## src/rtl/branch_resolver_pkg.sv

```systemverilog
// Shared encodings for the branch resolver: op kinds, comparator modes, FSM states.
// Optional statistics counters in the top level are enabled with BRANCH_STATS_EN.
package branch_resolver_pkg;

    localparam int XLEN_DEFAULT        = 32;
    localparam int FLUSH_DEPTH_DEFAULT = 2;

    typedef enum logic [1:0] {
        KIND_NONE   = 2'b00,
        KIND_BRANCH = 2'b01,
        KIND_JAL    = 2'b10,
        KIND_JALR   = 2'b11
    } kind_e;

    // Same encoding as the upstream comparator; carried through for reference only.
    localparam logic [2:0] CMP_LT  = 3'b000;
    localparam logic [2:0] CMP_LTU = 3'b001;
    localparam logic [2:0] CMP_GE  = 3'b010;
    localparam logic [2:0] CMP_GEU = 3'b011;
    localparam logic [2:0] CMP_EQ  = 3'b100;
    localparam logic [2:0] CMP_NEQ = 3'b101;

    typedef enum logic {
        ST_RUN   = 1'b0,
        ST_FLUSH = 1'b1
    } state_e;

    function automatic logic resolve_taken(input logic [1:0] kind, input logic cmp_bit);
        return (kind == KIND_BRANCH) ? cmp_bit : kind[1];
    endfunction

endpackage

```

## src/rtl/branch_resolver_if.sv

```systemverilog
// Op/result bundle between the ID/EX operand stage, the branch resolver and EX/MEM.
// master = surrounding pipeline, slave = resolver.
interface branch_resolver_if #(parameter int XLEN = 32);

    logic            in_valid;
    logic            in_ready;
    logic [1:0]      in_kind;
    logic [2:0]      in_cmp_mode;
    logic [XLEN-1:0] in_cmp_result;
    logic            in_pred_taken;
    logic [XLEN-1:0] in_pc;
    logic [XLEN-1:0] in_imm;
    logic [XLEN-1:0] in_rs1;

    logic            out_valid;
    logic            out_ready;
    logic            out_taken;
    logic [XLEN-1:0] out_link;
    logic            out_misalign;
    logic            redirect_valid;
    logic [XLEN-1:0] redirect_pc;

    modport master (
        output in_valid, in_kind, in_cmp_mode, in_cmp_result, in_pred_taken,
               in_pc, in_imm, in_rs1, out_ready,
        input  in_ready, out_valid, out_taken, out_link, out_misalign,
               redirect_valid, redirect_pc
    );

    modport slave (
        input  in_valid, in_kind, in_cmp_mode, in_cmp_result, in_pred_taken,
               in_pc, in_imm, in_rs1, out_ready,
        output in_ready, out_valid, out_taken, out_link, out_misalign,
               redirect_valid, redirect_pc
    );

endinterface

```

## src/rtl/branch_resolver_target_calc.sv

```systemverilog
// Combinational direction, target, link and alignment computation for one control-flow op.
module branch_target_calc
    import branch_resolver_pkg::*;
#(
    parameter int XLEN = XLEN_DEFAULT
) (
    input  logic [1:0]      i_kind,
    input  logic            i_cmp_bit,
    input  logic [XLEN-1:0] i_pc,
    input  logic [XLEN-1:0] i_imm,
    input  logic [XLEN-1:0] i_rs1,
    output logic            o_taken,
    output logic [XLEN-1:0] o_target,
    output logic [XLEN-1:0] o_link,
    output logic            o_misalign
);

    logic [XLEN-1:0] w_jalr_sum;

    assign w_jalr_sum = i_rs1 + i_imm;
    assign o_taken    = resolve_taken(i_kind, i_cmp_bit);
    assign o_link     = i_pc + XLEN'(4);

    // JALR clears bit 0 of the computed address; everything else is pc-relative.
    always_comb begin
        o_target = i_pc + i_imm;
        if (i_kind == KIND_JALR) begin
            o_target = {w_jalr_sum[XLEN-1:1], 1'b0};
        end
    end

    assign o_misalign = o_taken & (o_target[1:0] != 2'b00);

endmodule

```

## src/rtl/branch_resolver.sv

```systemverilog
// Execute-stage branch resolver: registers one op, redirects on mispredict, squashes wrong path.
// Define BRANCH_STATS_EN to add saturating resolved/mispredict counters.
module branch_resolver
    import branch_resolver_pkg::*;
#(
    parameter int XLEN        = XLEN_DEFAULT,
    parameter int FLUSH_DEPTH = FLUSH_DEPTH_DEFAULT
) (
    input  logic              clk,
    input  logic              rst,
    branch_resolver_if.slave  bus
`ifdef BRANCH_STATS_EN
    ,
    output logic [31:0]       stat_resolved,
    output logic [31:0]       stat_mispredict
`endif
);

    state_e          r_state;
    state_e          w_next_state;
    logic [2:0]      r_flush_cnt;

    logic            r_out_valid;
    logic            r_out_taken;
    logic [XLEN-1:0] r_out_link;
    logic            r_out_misalign;
    logic            r_redirect_valid;
    logic [XLEN-1:0] r_redirect_pc;

    logic            w_taken;
    logic [XLEN-1:0] w_target;
    logic [XLEN-1:0] w_link;
    logic            w_misalign;
    logic            w_accept;
    logic            w_resolve;
    logic            w_mispredict;
    logic            w_start_flush;
    logic            w_unused;

    branch_target_calc #(.XLEN(XLEN)) u_target_calc (
        .i_kind     (bus.in_kind),
        .i_cmp_bit  (bus.in_cmp_result[0]),
        .i_pc       (bus.in_pc),
        .i_imm      (bus.in_imm),
        .i_rs1      (bus.in_rs1),
        .o_taken    (w_taken),
        .o_target   (w_target),
        .o_link     (w_link),
        .o_misalign (w_misalign)
    );

    assign w_unused      = ^{bus.in_cmp_mode, bus.in_cmp_result[XLEN-1:1]};
    assign w_accept      = bus.in_valid & bus.in_ready;
    assign w_resolve     = w_accept & (r_state == ST_RUN);
    assign w_mispredict  = (bus.in_kind != KIND_NONE) & ~w_misalign & (w_taken != bus.in_pred_taken);
    assign w_start_flush = w_resolve & w_mispredict;

    always_ff @(posedge clk) begin
        if (rst) begin
            r_state <= ST_RUN;
        end else begin
            r_state <= w_next_state;
        end
    end

    always_comb begin
        w_next_state = r_state;
        case (r_state)
            ST_RUN: begin
                if (w_start_flush) begin
                    w_next_state = ST_FLUSH;
                end
            end
            ST_FLUSH: begin
                if (r_flush_cnt == 3'd0 || (w_accept && r_flush_cnt == 3'd1)) begin
                    w_next_state = ST_RUN;
                end
            end
            default: w_next_state = ST_RUN;
        endcase
    end

    // Wrong-path ops are always accepted during a flush, even while a result is held.
    always_comb begin
        bus.in_ready = (r_state == ST_FLUSH) | ~r_out_valid | bus.out_ready;
    end

    always_ff @(posedge clk) begin
        if (rst) begin
            r_flush_cnt <= 3'd0;
        end else if (w_start_flush) begin
            r_flush_cnt <= 3'(FLUSH_DEPTH);
        end else if (r_state == ST_FLUSH && w_accept && r_flush_cnt != 3'd0) begin
            r_flush_cnt <= r_flush_cnt - 3'd1;
        end
    end

    always_ff @(posedge clk) begin
        if (rst) begin
            r_out_valid      <= 1'b0;
            r_out_taken      <= 1'b0;
            r_out_link       <= '0;
            r_out_misalign   <= 1'b0;
            r_redirect_valid <= 1'b0;
            r_redirect_pc    <= '0;
        end else begin
            r_redirect_valid <= w_start_flush;
            if (w_start_flush) begin
                r_redirect_pc <= w_taken ? w_target : w_link;
            end
            if (w_resolve) begin
                r_out_valid    <= 1'b1;
                r_out_taken    <= w_taken;
                r_out_link     <= w_link;
                r_out_misalign <= w_misalign;
            end else if (bus.out_ready) begin
                r_out_valid <= 1'b0;
            end
        end
    end

    assign bus.out_valid      = r_out_valid;
    assign bus.out_taken      = r_out_taken;
    assign bus.out_link       = r_out_link;
    assign bus.out_misalign   = r_out_misalign;
    assign bus.redirect_valid = r_redirect_valid;
    assign bus.redirect_pc    = r_redirect_pc;

`ifdef BRANCH_STATS_EN
    logic [31:0] r_stat_resolved;
    logic [31:0] r_stat_mispredict;

    always_ff @(posedge clk) begin
        if (rst) begin
            r_stat_resolved   <= '0;
            r_stat_mispredict <= '0;
        end else if (w_resolve && bus.in_kind != KIND_NONE) begin
            if (r_stat_resolved != 32'hFFFF_FFFF) begin
                r_stat_resolved <= r_stat_resolved + 32'd1;
            end
            if (w_mispredict && r_stat_mispredict != 32'hFFFF_FFFF) begin
                r_stat_mispredict <= r_stat_mispredict + 32'd1;
            end
        end
    end

    assign stat_resolved   = r_stat_resolved;
    assign stat_mispredict = r_stat_mispredict;
`endif

endmodule

```

## src/flat_wrapper.sv

```systemverilog
// flat-port wrapper written by rule: the top's interface ports become plain ports
module branch_resolver_flat import branch_resolver_pkg::*;
#(
    parameter int XLEN        = XLEN_DEFAULT,
    parameter int FLUSH_DEPTH = FLUSH_DEPTH_DEFAULT
)
  (clk, rst, bus_in_valid, bus_in_kind, bus_in_cmp_mode, bus_in_cmp_result, bus_in_pred_taken, bus_in_pc, bus_in_imm, bus_in_rs1, bus_out_ready, bus_in_ready, bus_out_valid, bus_out_taken, bus_out_link, bus_out_misalign, bus_redirect_valid, bus_redirect_pc);
  branch_resolver_if #(.XLEN(XLEN)) bus_i ();
  input  logic clk;
  input  logic rst;
  input wire logic [$bits(bus_i.in_valid)-1:0] bus_in_valid;
  input wire logic [$bits(bus_i.in_kind)-1:0] bus_in_kind;
  input wire logic [$bits(bus_i.in_cmp_mode)-1:0] bus_in_cmp_mode;
  input wire logic [$bits(bus_i.in_cmp_result)-1:0] bus_in_cmp_result;
  input wire logic [$bits(bus_i.in_pred_taken)-1:0] bus_in_pred_taken;
  input wire logic [$bits(bus_i.in_pc)-1:0] bus_in_pc;
  input wire logic [$bits(bus_i.in_imm)-1:0] bus_in_imm;
  input wire logic [$bits(bus_i.in_rs1)-1:0] bus_in_rs1;
  input wire logic [$bits(bus_i.out_ready)-1:0] bus_out_ready;
  output wire logic [$bits(bus_i.in_ready)-1:0] bus_in_ready;
  output wire logic [$bits(bus_i.out_valid)-1:0] bus_out_valid;
  output wire logic [$bits(bus_i.out_taken)-1:0] bus_out_taken;
  output wire logic [$bits(bus_i.out_link)-1:0] bus_out_link;
  output wire logic [$bits(bus_i.out_misalign)-1:0] bus_out_misalign;
  output wire logic [$bits(bus_i.redirect_valid)-1:0] bus_redirect_valid;
  output wire logic [$bits(bus_i.redirect_pc)-1:0] bus_redirect_pc;
  assign bus_i.in_valid = bus_in_valid;
  assign bus_i.in_kind = bus_in_kind;
  assign bus_i.in_cmp_mode = bus_in_cmp_mode;
  assign bus_i.in_cmp_result = bus_in_cmp_result;
  assign bus_i.in_pred_taken = bus_in_pred_taken;
  assign bus_i.in_pc = bus_in_pc;
  assign bus_i.in_imm = bus_in_imm;
  assign bus_i.in_rs1 = bus_in_rs1;
  assign bus_i.out_ready = bus_out_ready;
  assign bus_in_ready = bus_i.in_ready;
  assign bus_out_valid = bus_i.out_valid;
  assign bus_out_taken = bus_i.out_taken;
  assign bus_out_link = bus_i.out_link;
  assign bus_out_misalign = bus_i.out_misalign;
  assign bus_redirect_valid = bus_i.redirect_valid;
  assign bus_redirect_pc = bus_i.redirect_pc;
  branch_resolver #(.XLEN(XLEN), .FLUSH_DEPTH(FLUSH_DEPTH)) u_core (.clk(clk), .rst(rst), .bus(bus_i));
endmodule
```

## config.mk

```make
export PLATFORM = ihp-sg13g2
export DESIGN_NAME = branch_resolver_flat
export DESIGN_NICKNAME = d
export VERILOG_FILES = /design/src/rtl/branch_resolver_pkg.sv /design/src/rtl/branch_resolver_if.sv /design/src/rtl/branch_resolver_target_calc.sv /design/src/rtl/branch_resolver.sv /design/src/flat_wrapper.sv
export SDC_FILE = /design/constraint.sdc
export NUM_CORES = 1
export LEC_CHECK = 0
export ABC_AREA = 0
export BUFFER_PORTS_ARGS = -buffer_cell sg13g2_buf_4
export CAP_MARGIN = 5
export CORE_ASPECT_RATIO = 0.7
export CORE_MARGIN = 20
export CORE_UTILIZATION = 55
export CTS_CLUSTER_SIZE = 8
export DETAILED_ROUTE_END_ITERATION = 10
export PLACE_DENSITY = 0.82
export REMOVE_ABC_BUFFERS = 1
export SYNTH_ARGS = -nofsm -noshare
export SYNTH_HDL_FRONTEND = slang
export SYNTH_HIERARCHICAL = 1
export SYNTH_SLANG_ARGS = --single-unit
```

## constraint.sdc

```tcl
create_clock -name clk -period 5 [get_ports clk]
set_input_delay 1 -clock clk [delete_from_list [all_inputs] [get_ports clk]]
set_output_delay 1 -clock clk [all_outputs]
set_load 0.01 [all_outputs]
```

==> out/metrics.yaml, run 1 <==
status:
  outcome: "complete, but fails checks"
  violations_in_the_final_reports: "max-fanout violations"
cts:
  holdBufCountCts: 0
  numClockSinks: 72
  clk_latency_ns: 0.30
  cts_root_buffer: "buf_8"
  cts_repair_resize_count: 0
  cts_tree: "done"
  post_cts.repair.setup_buffers: 0
  clock_tree.buffer_depth: 2
  clk_pin_slew_ns: 0.03
  cts_buffers: 17
  htree_levels: 4
critical_path:
  ff2ff_setup_slack_ns: 2.90
  timing.critical_path.to_type: "flip-flop"
  critical_path_arrival_ns: 3.99
  worst_r2r_startpoint: "u_core/r_state"
  crit_path_start_kind: "input port"
  reg2regPathDepth: 7
  endpoint_of_the_lowest_slack_register_to_register_path: "u_core/bus.redirect_pc[16]"
  worstSetupPathType: "in -> reg"
  critical_path.max_fanout: 8
  worstPathRequired_ns: 5.15
sta:
  timing_worst_slew_pin_value_ns: 0.502
  number_of_max_fanout_violations_in_the_final_report: 1
  finalSetupViolations: 0
  rsz0062_at_grt: "false"
  maxSlewHeadroom_pct: 80.0
  final.setup_skew_ns: 0.0102
  setup_tns_ns: 0
  fin_crit_ns: 3.84
  timing.final.max_slew_violations: 0
  upper_clock_frequency_limit_mhz: 261
  tcrit_tclk_final_pct: 76.7
  final_hold_viol_count: 0
worst_hold_path:
  holdCritPathClass: "reg -> reg"
  worstHoldStart: "u_core/r_flush_cnt[2]"
  hold_end: "u_core/r_flush_cnt[2]"
  whs_path_depth: 1
logic_synthesis:
  most_used_flip_flop_cell_after_synthesis: "dfrbpq_1"
  post-synth-top-area-fraction_pct: 25.7
  yosys_register_bits: 72
  yosysTopAreaCell: "dfrbpq_1"
  avgSynthCellArea_sq_um: 12.4
  ys_top_cells_by_area: "dfrbpq_1 (26%), xnor2_1 (9.3%), a21oi_1 (6.5%)"
  synthesized_cell_area_sq_um: 13700
  synth_top_cells_by_count: "nand2_1 (123), a21oi_1 (99), o21ai_1 (93)"
  yosysSeqAreaShare_pct: 25.7
  post_synth_inst_count: 1103
  synth.lib_cells_used.distinct: 38
  synth.most_common_cell: "nand2_1"
  ys.warnings.count: 5
routing:
  drt_first_pass_iters: 5
  num_vias: 7953
  finalWirelength_um: 33500
  routed_via_density: 6.03
  drt-wirelength-per-cell_um: 25.4
  antenna_left: 0
  dr.first_iter.drc_count: 447
  drc_errors: 0
place:
  dp.final_hpwl_um: 27900
  placed_area_sq_um: 15900
  placed_insts: 1294
  numPortBuffers: 172
  finalWeightedCongestion: 0.542
global_routing:
  antenna_found_initial: 0
  grt_first_pass_wirelength_um: 51800
  grt_start_max_net_pins: 17
  grt-busiest-layer: "Metal2"
  metal2_use_gr_pct: 25.9
  metal4_routing_resource_usage_after_global_routing_pct: 0
  grt_remaining_overflow: 0
  grt_pass1_vias: 7998
  grt.total_usage_pct: 11.3
  use_metal3_pct: 19.9
power:
  clockPowerShare_pct: 34.6
  sequential_power_share_pct: 41.7
  total_power_per_unit_cell_area_nw_per_um2: 121
  post-layout-total-power_mw: 2.01
  power.ir.vdd_worst_mv: 3.12
  net-switching-power_mw: 0.487
  leakagePower_nw: 575
  power.switching_fraction_pct: 24.2
  power.combinational.fraction_pct: 23.6
  power_report.internal_total_mw: 1.52
die:
  die_height_um: 172
  boundaryPins: 207
  die_w_um: 229
  core_area_sq_um: 24200
  dieArea_sq_um: 39400
  initial_utilization_pct: 56.6
  site_row_count: 34
  taps: 0
finish:
  drive_above_1_share_pct: 15.5
  fin_util_pct: 68.7
  final_nets: 1451
  layoutNonFillerInstCount: 1319
  number_of_diodes: 0
  final_cell_area_sq_um: 16700
  area_growth_syn_to_layout_pct: 21.4
flow_run:
  maxCapViolCount: 0
sequential cells by signal (all words and copies together) (netlist names):
register                   count
u_core/bus.out_link           32
u_core/bus.out_misalign        1
u_core/bus.out_taken           1
u_core/bus.out_valid           1
u_core/bus.redirect_pc        32
u_core/bus.redirect_valid      1
u_core/r_flush_cnt             3
u_core/r_state                 1
layer usage:
layer   routed length (um)  share of wire [%]
Metal5                  92               0.27
Metal4                1010                3.0
Metal3               16300                 49
Metal2               16200                 48
layout by cell type (no fill, tap or decap), types with 3 or more instances in the layout:
master	n
a21o_1	22
a21oi_1	99
a221oi_1	48
a22oi_1	15
and2_1	23
and3_1	5
and4_1	3
buf_1	58
buf_16	16
buf_4	172
dfrbpq_1	72
inv_1	89
nand2_1	123
nand2b_1	50
nand3_1	37
nand3b_1	7
nand4_1	9
nor2_1	87
nor2_2	5
nor2b_1	13
nor3_1	33
nor4_1	9
nor4_2	3
o21ai_1	93
or2_1	20
or3_1	7
tiehi	72
xnor2_1	88
xor2_1	29
power by group through the flow:
stage | sequential (mW) | clock, mW | combinational (mW)
after floorplan | 0.847 | 0 | 0.261
after global placement | 0.844 | 0 | 0.455
after detailed placement | 0.845 | 0 | 0.466
after CTS | 0.839 | 0.704 | 0.468
after global routing | 0.841 | 0.731 | 0.520
final | 0.838 | 0.696 | 0.475
area by class of cell:
class / count / area (sq um)
fill: 1283 / 7580
sequential: 72 / 3530
multi-input combinational: 839 / 8470
clock inverter: 8 / 43.5
tie: 72 / 523
inverter: 81 / 441
timing repair buffer: 230 / 2920
clock buffer: 17 / 749
worst max-delay path, cell delays in order:
cell and delay, ns:
buf_4 0.06, buf_1 0.14, nand3_1 0.10, nand3_1 0.13, nor3_1 0.23, nor4_2 0.14, nor3_2 0.22, a221oi_1 0.17
or4_1 0.25, a21oi_1 0.13, a21oi_2 0.07, nor4_1 0.31, nor4_1 0.14, or3_1 0.23, a21oi_1 0.10, nor2b_1 0.05
a221oi_1 0.17, xnor2_1 0.13, o21ai_1 0.09, a221oi_1 0.12
cell families (layout without fill, tap and decap cells):
family,after synthesis,after routing,share of synthesized area (%)
AOI/OAI and AO/OA,279,279,21.2
xor gates and xnor gates,117,117,12.4
buffers and inverters,191,336,12.6
DFF,72,72,25.7
muxes,2,2,0.264
other,1,72,0.0529
and+or+nand+nor,441,441,27.8
worst max path at each step:
| stage | startpoint | to |
|---|---|---|
| 3_3_place_gp | bus_in_imm[5] | u_core/bus.redirect_pc[31] |
| 2_1_floorplan | bus_in_kind[1] | u_core/bus.redirect_pc[0] |
| 6_report | bus_in_pc[0] | u_core/bus.redirect_pc[30] |
| 3_5_place_dp | bus_in_pc[2] | u_core/bus.redirect_pc[30] |
| 5_1_grt | bus_in_pc[3] | u_core/bus.redirect_pc[31] |
| 4_1_cts | bus_in_pc[2] | u_core/bus.redirect_pc[30] |
metrics by stage:
stage / worst slack (ns) / hold WS [ns]
floorplan: 0.890 / 0.273
global placement: 0.979 / 0.287
detailed placement: 0.921 / 0.287
CTS: 1.23 / 0.298
global route: 0.897 / 0.309
finish: 1.16 / 0.300
Power figures use the tool's default switching activity.
==> run 2: changes to the inputs <==
ABC_AREA = 1   (was 0)
PLACE_DENSITY = 0.83   (was 0.82)
clock period = 3.56 ns   (was 5 ns; I/O delays follow)
==> run 2 against run 1 <==
Clock power rose by 42%. The flow finishes with violations (max-fanout violations, negative setup slack). Final cell count rose by 26%. Total power rose by 46%. Largest cell class unchanged. Global-route usage rose by 3.5 points. Clock skew fell by 0.0023 ns.
==> out/metrics.yaml, run 2 <==
routing:
  drt-wirelength-per-cell_um: 23.9  # -6.1%
  dr.first_iter.drc_count: 756  # +69%
  finalWirelength_um: 39700  # +19%
  antenna_left: 0  # unchanged
  num_vias: 9553  # +20%
  drc_errors: 0  # unchanged
  routed_via_density: 5.74  # -4.8%
  drt_first_pass_iters: 4  # -1
worst_hold_path:
  hold_end: "u_core/bus.out_link[23]"
  holdCritPathClass: "reg -> reg"
  whs_path_depth: 2  # +1
  worstHoldStart: "u_core/bus.out_link[23]"
critical_path:
  critical_path_arrival_ns: 4.25  # +0.26 ns
  peak_per_stage_delay_on_the_critical_path_ns: 0.16  # -0.15 ns
  timing.critical_path.to_type: "flip-flop"
  worstPathRequired_ns: 3.74  # -1.41 ns
  critical_path.most_common_cell: "nand2_2"
  worstSetupPathType: "in -> reg"
  endpoint_of_the_lowest_slack_register_to_register_path: "u_core/bus.redirect_pc[1]"
  worst_r2r_startpoint: "u_core/r_state"
  worstPathBufferInverterCount: 6  # +4
  critical_path.slowest_cell: "nand3b_1"
  cpLargestDelayFamily: "simple AND/OR/NAND/NOR gates"
  crit_path_start_kind: "input port"
  path_depth: 41  # +110%
  critical_path.max_fanout: 3  # -5
  reg2regPathDepth: 8  # +1
  ff2ff_setup_slack_ns: 1.72  # -1.18 ns
global_routing:
  antenna_found_initial: 0  # unchanged
  grt_start_max_net_pins: 17  # unchanged
  grt.total_usage_pct: 14.8  # +3.5 points
  grt_pass1_vias: 9139  # +14%
  grt_first_pass_wirelength_um: 60800  # +17%
  grt_remaining_overflow: 0  # unchanged
finish:
  layout_common_cells: "nand2_1 (321), buf_1 (308), inv_1 (197), buf_4 (170), a21oi_1 (86)"
  final_common_cell: "nand2_1"
  fin_util_pct: 85.2  # +16 points
  drive_above_1_share_pct: 18.3  # +2.8 points
  fillerInstances: 833  # -35%
  final_cell_area_sq_um: 18400  # +10%
  final_nets: 1797  # +24%
  number_of_diodes: 0  # unchanged
  area_growth_syn_to_layout_pct: 49.1
  layoutNonFillerInstCount: 1665  # +26%
logic_synthesis:
  synth.most_common_cell: "nand2_1"
  ys_top_cells_by_area: "dfrbpq_1 (29%), nand2_1 (21%), inv_1 (8.4%)"
  avgSynthCellArea_sq_um: 11.2  # -10%
  yosysTopAreaCell: "dfrbpq_1"
  synthesized_cell_area_sq_um: 12300  # -10%
  post-synth-top-area-fraction_pct: 28.6  # +2.9 points
  yosys_register_bits: 72  # unchanged
  ys.warnings.count: 5  # unchanged
  most_used_flip_flop_cell_after_synthesis: "dfrbpq_1"
  synth.lib_cells_used.distinct: 30  # -21%
  synth_top_cells_by_count: "nand2_1 (349), inv_1 (190), a21oi_1 (86)"
  yosysSeqAreaShare_pct: 28.6  # +2.9 points
  post_synth_inst_count: 1103  # unchanged
power:
  total_power_per_unit_cell_area_nw_per_um2: 159  # +32%
  leakagePower_nw: 364  # -37%
  power.ir.vdd_worst_mv: 5.53  # +77%
  post-layout-total-power_mw: 2.92  # +46%
sta:
  number_of_max_fanout_violations_in_the_final_report: 1  # unchanged
  fin_crit_ns: 4.07
  maxSlewHeadroom_pct: 84.6  # +4.6 points
  upper_clock_frequency_limit_mhz: 246
  tcrit_tclk_final_pct: 114
  rsz0062_at_grt: "true"
  timing.final.max_slew_violations: 0  # unchanged
  finalSetupViolations: 10  # +10
  final.setup_skew_ns: 0.00787  # -0.00235 ns
  timing_worst_slew_pin_value_ns: 0.386  # -0.116 ns
  timing.final.ws_setup_ns: -0.510  # -1.67 ns
  final_hold_viol_count: 0  # unchanged
cts:
  holdBufCountCts: 0  # unchanged
  clk_latency_ns: 0.30  # about the same
  cts_tree: "done"
  cts_root_buffer: "buf_8"
  numClockSinks: 72  # unchanged
  htree_levels: 4  # unchanged
  clk_pin_slew_ns: 0.03  # about the same
  cts_buffers: 17  # unchanged
  clock_tree.buffer_depth: 2  # unchanged
die:
  taps: 0  # unchanged
  die_height_um: 165  # -4.0%
  core_area_sq_um: 21600  # -11%
  initial_utilization_pct: 57.1  # +0.48 points
  site_row_count: 32  # -5.9%
  die_w_um: 219  # -4.3%
  boundaryPins: 207  # unchanged
  dieArea_sq_um: 36200  # -8.1%
place:
  placed_insts: 1489  # +15%
  placed_area_sq_um: 16300  # +2.4%
  placement_stage_worst_setup_slack_ns: -0.423  # -1.34 ns
  numPortBuffers: 172  # unchanged
  dp.final_hpwl_um: 26700  # -4.3%
  finalWeightedCongestion: 0.534  # -1.4%
flow_run:
  maxCapViolCount: 0  # unchanged
status:
  violations_in_the_final_reports: "max-fanout violations, negative setup slack"
  outcome: "complete, but fails checks"
## run 2: cell types whose count changed after synthesis, moves of 30 or more
cell / before / now
a221oi_1: 48 / 0
buf_1: 70 / 18
inv_1: 81 / 190
mux2_1: 2 / 32
nand2_1: 123 / 349
nand2_2: 0 / 46
nor2_1: 87 / 27
xnor2_1: 88 / 32
## run 2: area by class of cell
class,count,area [sq um],share of cell area (%)
multi-input cells,804,7510,40.8
repair buffers,496,4960,27.0
flip-flops and latches,72,3530,19.2
inverters,196,1090,5.91
clock buffers,17,749,4.07
tie cells,72,523,2.84
clock inverters,8,43.5,0.237
## run 2: worst min-delay path: cells and delay by family (launching register included)
| family | cells | cell delay [ns] |
|---|---|---|
| compound gates | 1 | 0.05 |
| buf+inv | 1 | 0.03 |
| flops | 1 | 0.17 |
## run 2: how the worst max path moves through the flow
stage	to	slack, ns	from
final	u_core/bus.redirect_pc[28]	-0.51	bus_in_rs1[1]
after global routing	u_core/bus.redirect_pc[30]	-0.70	bus_in_rs1[1]
after CTS	u_core/bus.redirect_pc[12]	-0.07	bus_in_imm[0]
after detailed placement	u_core/bus.redirect_pc[30]	-0.42	bus_in_imm[0]
after global placement	u_core/bus.redirect_pc[30]	-0.27	bus_in_imm[0]
after floorplan	u_core/bus.out_link[31]	0.08	bus_in_pc[3]
## run 2: metrics by stage
stage / hold WS (ns) / setup TNS [ns]
floorplan: 0.280 / 0
global placement: 0.279 / -1.33
detailed placement: 0.283 / -2.46
CTS: 0.291 / -0.296
global route: 0.304 / -5.20
finish: 0.289 / -2.87
## run 2: cells by family (layout without fill, tap and decap cells)
logic type / after synthesis / in the layout / share of synthesized area, %
muxes: 32 / 32 / 4.71
buffers and inverters: 226 / 717 / 11.5
AOI/OAI and AO/OA: 159 / 159 / 11.8
and+or+nand+nor: 572 / 572 / 38.5
other: 1 / 72 / 0.0588
DFF: 72 / 72 / 28.6
xor gates and xnor gates: 41 / 41 / 4.82
## run 2: metal layers
metal | track usage [%] | vias to the layer above | share of wire (%) | wire, um
Metal4 | 3.22 | 23 | 13 | 5200
Metal2 | 36.9 | 4259 | 45 | 18000
Metal3 | 21.6 | 753 | 41 | 16400
Metal5 | 0 | - | 0.33 | 131
Metal1 | - | 4518 | - | -
## run 2: repair_timing
action                     4_1_cts  5_1_grt
setup buffers                  190       32
setup endpoints to repair        4       20
pin swaps                        2       27
resized for setup                1       56
## run 2: where the power goes
group          internal, mW  switching [mW]  total, mW
registers              1.16          0.0199       1.18
clock network         0.679           0.306      0.985
logic                 0.355           0.402      0.758
==> run 3: changes to the inputs <==
GPL_TIMING_DRIVEN = 0   (was unset)
clock period = 4.9 ns   (was 3.56 ns; I/O delays follow)
==> run 3 against run 2 <==
The run ends with max-fanout violations unresolved. Total power is 31% lower. Critical path depth down 14. Routed wire length is 22% lower. Sequential share of layout area increased by 2.7 points. Clock power is 27% lower. First-iteration DRC count fell by 54%. Cell area fell by 12%. Non-clock buffer count down 281.
==> out/metrics.yaml, run 3 (same netlist as run 2, synthesis figures left out) <==
status:
  outcome: "complete, but fails checks"
  violations_in_the_final_reports: "max-fanout violations"
die:
  die_height_um: 165  # unchanged
  core_area_sq_um: 21600  # unchanged
  initial_utilization_pct: 57.1  # unchanged
  site_row_count: 32  # unchanged
  die_w_um: 219  # unchanged
  taps: 0  # unchanged
  boundaryPins: 207  # unchanged
  dieArea_sq_um: 36200  # unchanged
finish:
  number_of_diodes: 0  # unchanged
  final_common_cell: "nand2_1"
  layout_common_cells: "nand2_1 (349), inv_1 (198), buf_4 (172), a21oi_1 (86)"
  final_nets: 1516  # -16%
  area_growth_syn_to_layout_pct: 30.6
  drive_above_1_share_pct: 18.4  # +0.17 points
global_routing:
  grt_pass1_vias: 7530  # -18%
  antenna_found_initial: 0  # unchanged
  grt_remaining_overflow: 0  # unchanged
  grt_start_max_net_pins: 17  # unchanged
  grt.total_usage_pct: 11.7  # -3.1 points
  grt_first_pass_wirelength_um: 48200  # -21%
routing:
  finalWirelength_um: 31100  # -22%
  routed_via_density: 5.40  # -5.8%
  num_vias: 7479  # -22%
  drc_errors: 0  # unchanged
  antenna_left: 0  # unchanged
  drt-wirelength-per-cell_um: 22.5  # -5.8%
  drt_first_pass_iters: 5  # +1
  dr.first_iter.drc_count: 344  # -54%
critical_path:
  timing.critical_path.to_type: "flip-flop"
  crit_path_start_kind: "input port"
  critical_path.max_fanout: 4  # +1
  worstPathRequired_ns: 5.08  # +1.34 ns
  worstSetupPathType: "in -> reg"
  critical_path_arrival_ns: 4.55  # +0.30 ns
power:
  power.switching_fraction_pct: 23.7  # -1.2 points
  clockPowerShare_pct: 36.0  # +2.3 points
  sequential_power_share_pct: 42.7  # +2.3 points
  power_report.internal_total_mw: 1.53  # -30%
  total_power_per_unit_cell_area_nw_per_um2: 125  # -22%
  power.ir.vdd_worst_mv: 14.2  # +160%
  net-switching-power_mw: 0.475  # -35%
  power.combinational.fraction_pct: 21.3  # -4.6 points
  post-layout-total-power_mw: 2.01  # -31%
  leakagePower_nw: 458  # +26%
worst_hold_path:
  holdCritPathClass: "reg -> reg"
cts:
  cts_repair_resize_count: 0  # -1
  numClockSinks: 72  # unchanged
  clk_latency_ns: 0.30  # about the same
  htree_levels: 4  # unchanged
  post_cts.repair.setup_buffers: 0  # -100%
  clock_tree.buffer_depth: 2  # unchanged
  cts_buffers: 17  # unchanged
  clk_pin_slew_ns: 0.03  # about the same
  cts_tree: "done"
  cts_root_buffer: "buf_8"
  holdBufCountCts: 0  # unchanged
sta:
  final.setup_skew_ns: 0.00752  # -0.000358 ns
  setup_tns_ns: 0  # +2.87 ns
  timing.final.max_slew_violations: 0  # unchanged
  finalSetupViolations: 0  # -10
  maxSlewHeadroom_pct: 89.2  # +4.6 points
  fin_crit_ns: 4.37
  upper_clock_frequency_limit_mhz: 229
  tcrit_tclk_final_pct: 89.2
  final_hold_viol_count: 0  # unchanged
  rsz0062_at_grt: "false"
  number_of_max_fanout_violations_in_the_final_report: 1  # unchanged
  timing_worst_slew_pin_value_ns: 0.271  # -0.116 ns
place:
  dp.final_hpwl_um: 25900  # -3.1%
  numPortBuffers: 172  # unchanged
  finalWeightedCongestion: 0.535  # +0.28%
flow_run:
  maxCapViolCount: 0  # unchanged
run 3: changes by cell type in the layout (fill, tap and decap cells not counted):
cell     previous run  this run
buf_1             308        43
buf_16             17        16
buf_2              13         0
buf_4             170       172
buf_8               5         1
inv_1             197       198
inv_4               2         1
nand2_1           321       349
nand2_2            74        46
nor3_1              4         8
nor3_2              5         1
run 3: layout make-up:
class | instances | area [sq um]
clock buffer | 17 | 749
clock inverter | 8 | 43.5
fill | 1048 | 5490
timing repair buffer | 215 | 2810
tie | 72 | 523
multi-input combinational | 804 | 7380
sequential | 72 | 3530
inverter | 196 | 1080
run 3: critical path: stages:
cell,delay [ns]
buf_4,0.08
nand2_1,0.11
nor3_2,0.15
nand2_2,0.11
nor3_1,0.20
nand2_2,0.10
nor2_1,0.12
nand2_1,0.15
nor3_1,0.19
nand2_1,0.12
nor2_1,0.14
nand2_2,0.10
nor3_1,0.21
nand2_2,0.10
nor2_1,0.12
nand2_2,0.09
nor3_1,0.23
nand2_2,0.11
nor2_1,0.12
nand2_1,0.14
nor3_1,0.21
nand2_1,0.16
nor2_1,0.10
xor2_1,0.16
mux2_1,0.14
nand2_1,0.05
nand2_1,0.04
run 3: power by group through the flow:
stage / Sequential [mW] / Combinational [mW] / Clock [mW]
2_1_floorplan: 0.868 / 0.242 / 0
4_1_cts: 0.857 / 0.422 / 0.731
6_report: 0.857 / 0.427 / 0.722
3_5_place_dp: 0.864 / 0.417 / 0
5_1_grt: 0.860 / 0.471 / 0.756
3_3_place_gp: 0.862 / 0.404 / 0
run 3: metrics by stage:
stage / utilization [%] / cell area, sq um / worst slack (ns) / hold slack [ns] / std cells
floorplan: - / 12500 / 1.15 / 0.280 / 1144
global placement: 69.5 / 15000 / 0.282 / 0.279 / 1316
detailed placement: 70.9 / 15300 / 0.366 / 0.281 / 1359
CTS: 74.6 / 16100 / 0.629 / 0.293 / 1384
global route: 74.6 / 16100 / 0.0773 / 0.303 / 1384
finish: 74.6 / 16100 / 0.528 / 0.288 / 1384
run 3: final timing paths:
check / cells past startpoint / endpoint / startpoint / slack (ns)
max: 27 / u_core/bus.redirect_pc[31] / bus_in_pc[3] / 0.53
min: 2 / u_core/bus.out_link[9] / u_core/bus.out_link[9] / 0.29
max reg2reg: 12 / u_core/bus.redirect_pc[14] / u_core/r_state / 2.87
min reg2reg: 2 / u_core/bus.out_link[9] / u_core/bus.out_link[9] / 0.29
run 3: per-layer routing:
layer | share of wire, % | global-route usage [%] | vias to the layer above | wire length, um
Metal1 | - | - | 3958 | -
Metal2 | 48 | 27.0 | 3324 | 15100
Metal3 | 48 | 20.2 | 195 | 15100
Metal4 | 3.1 | 0.189 | 2 | 959
Metal5 | 0.058 | 0 | - | 18
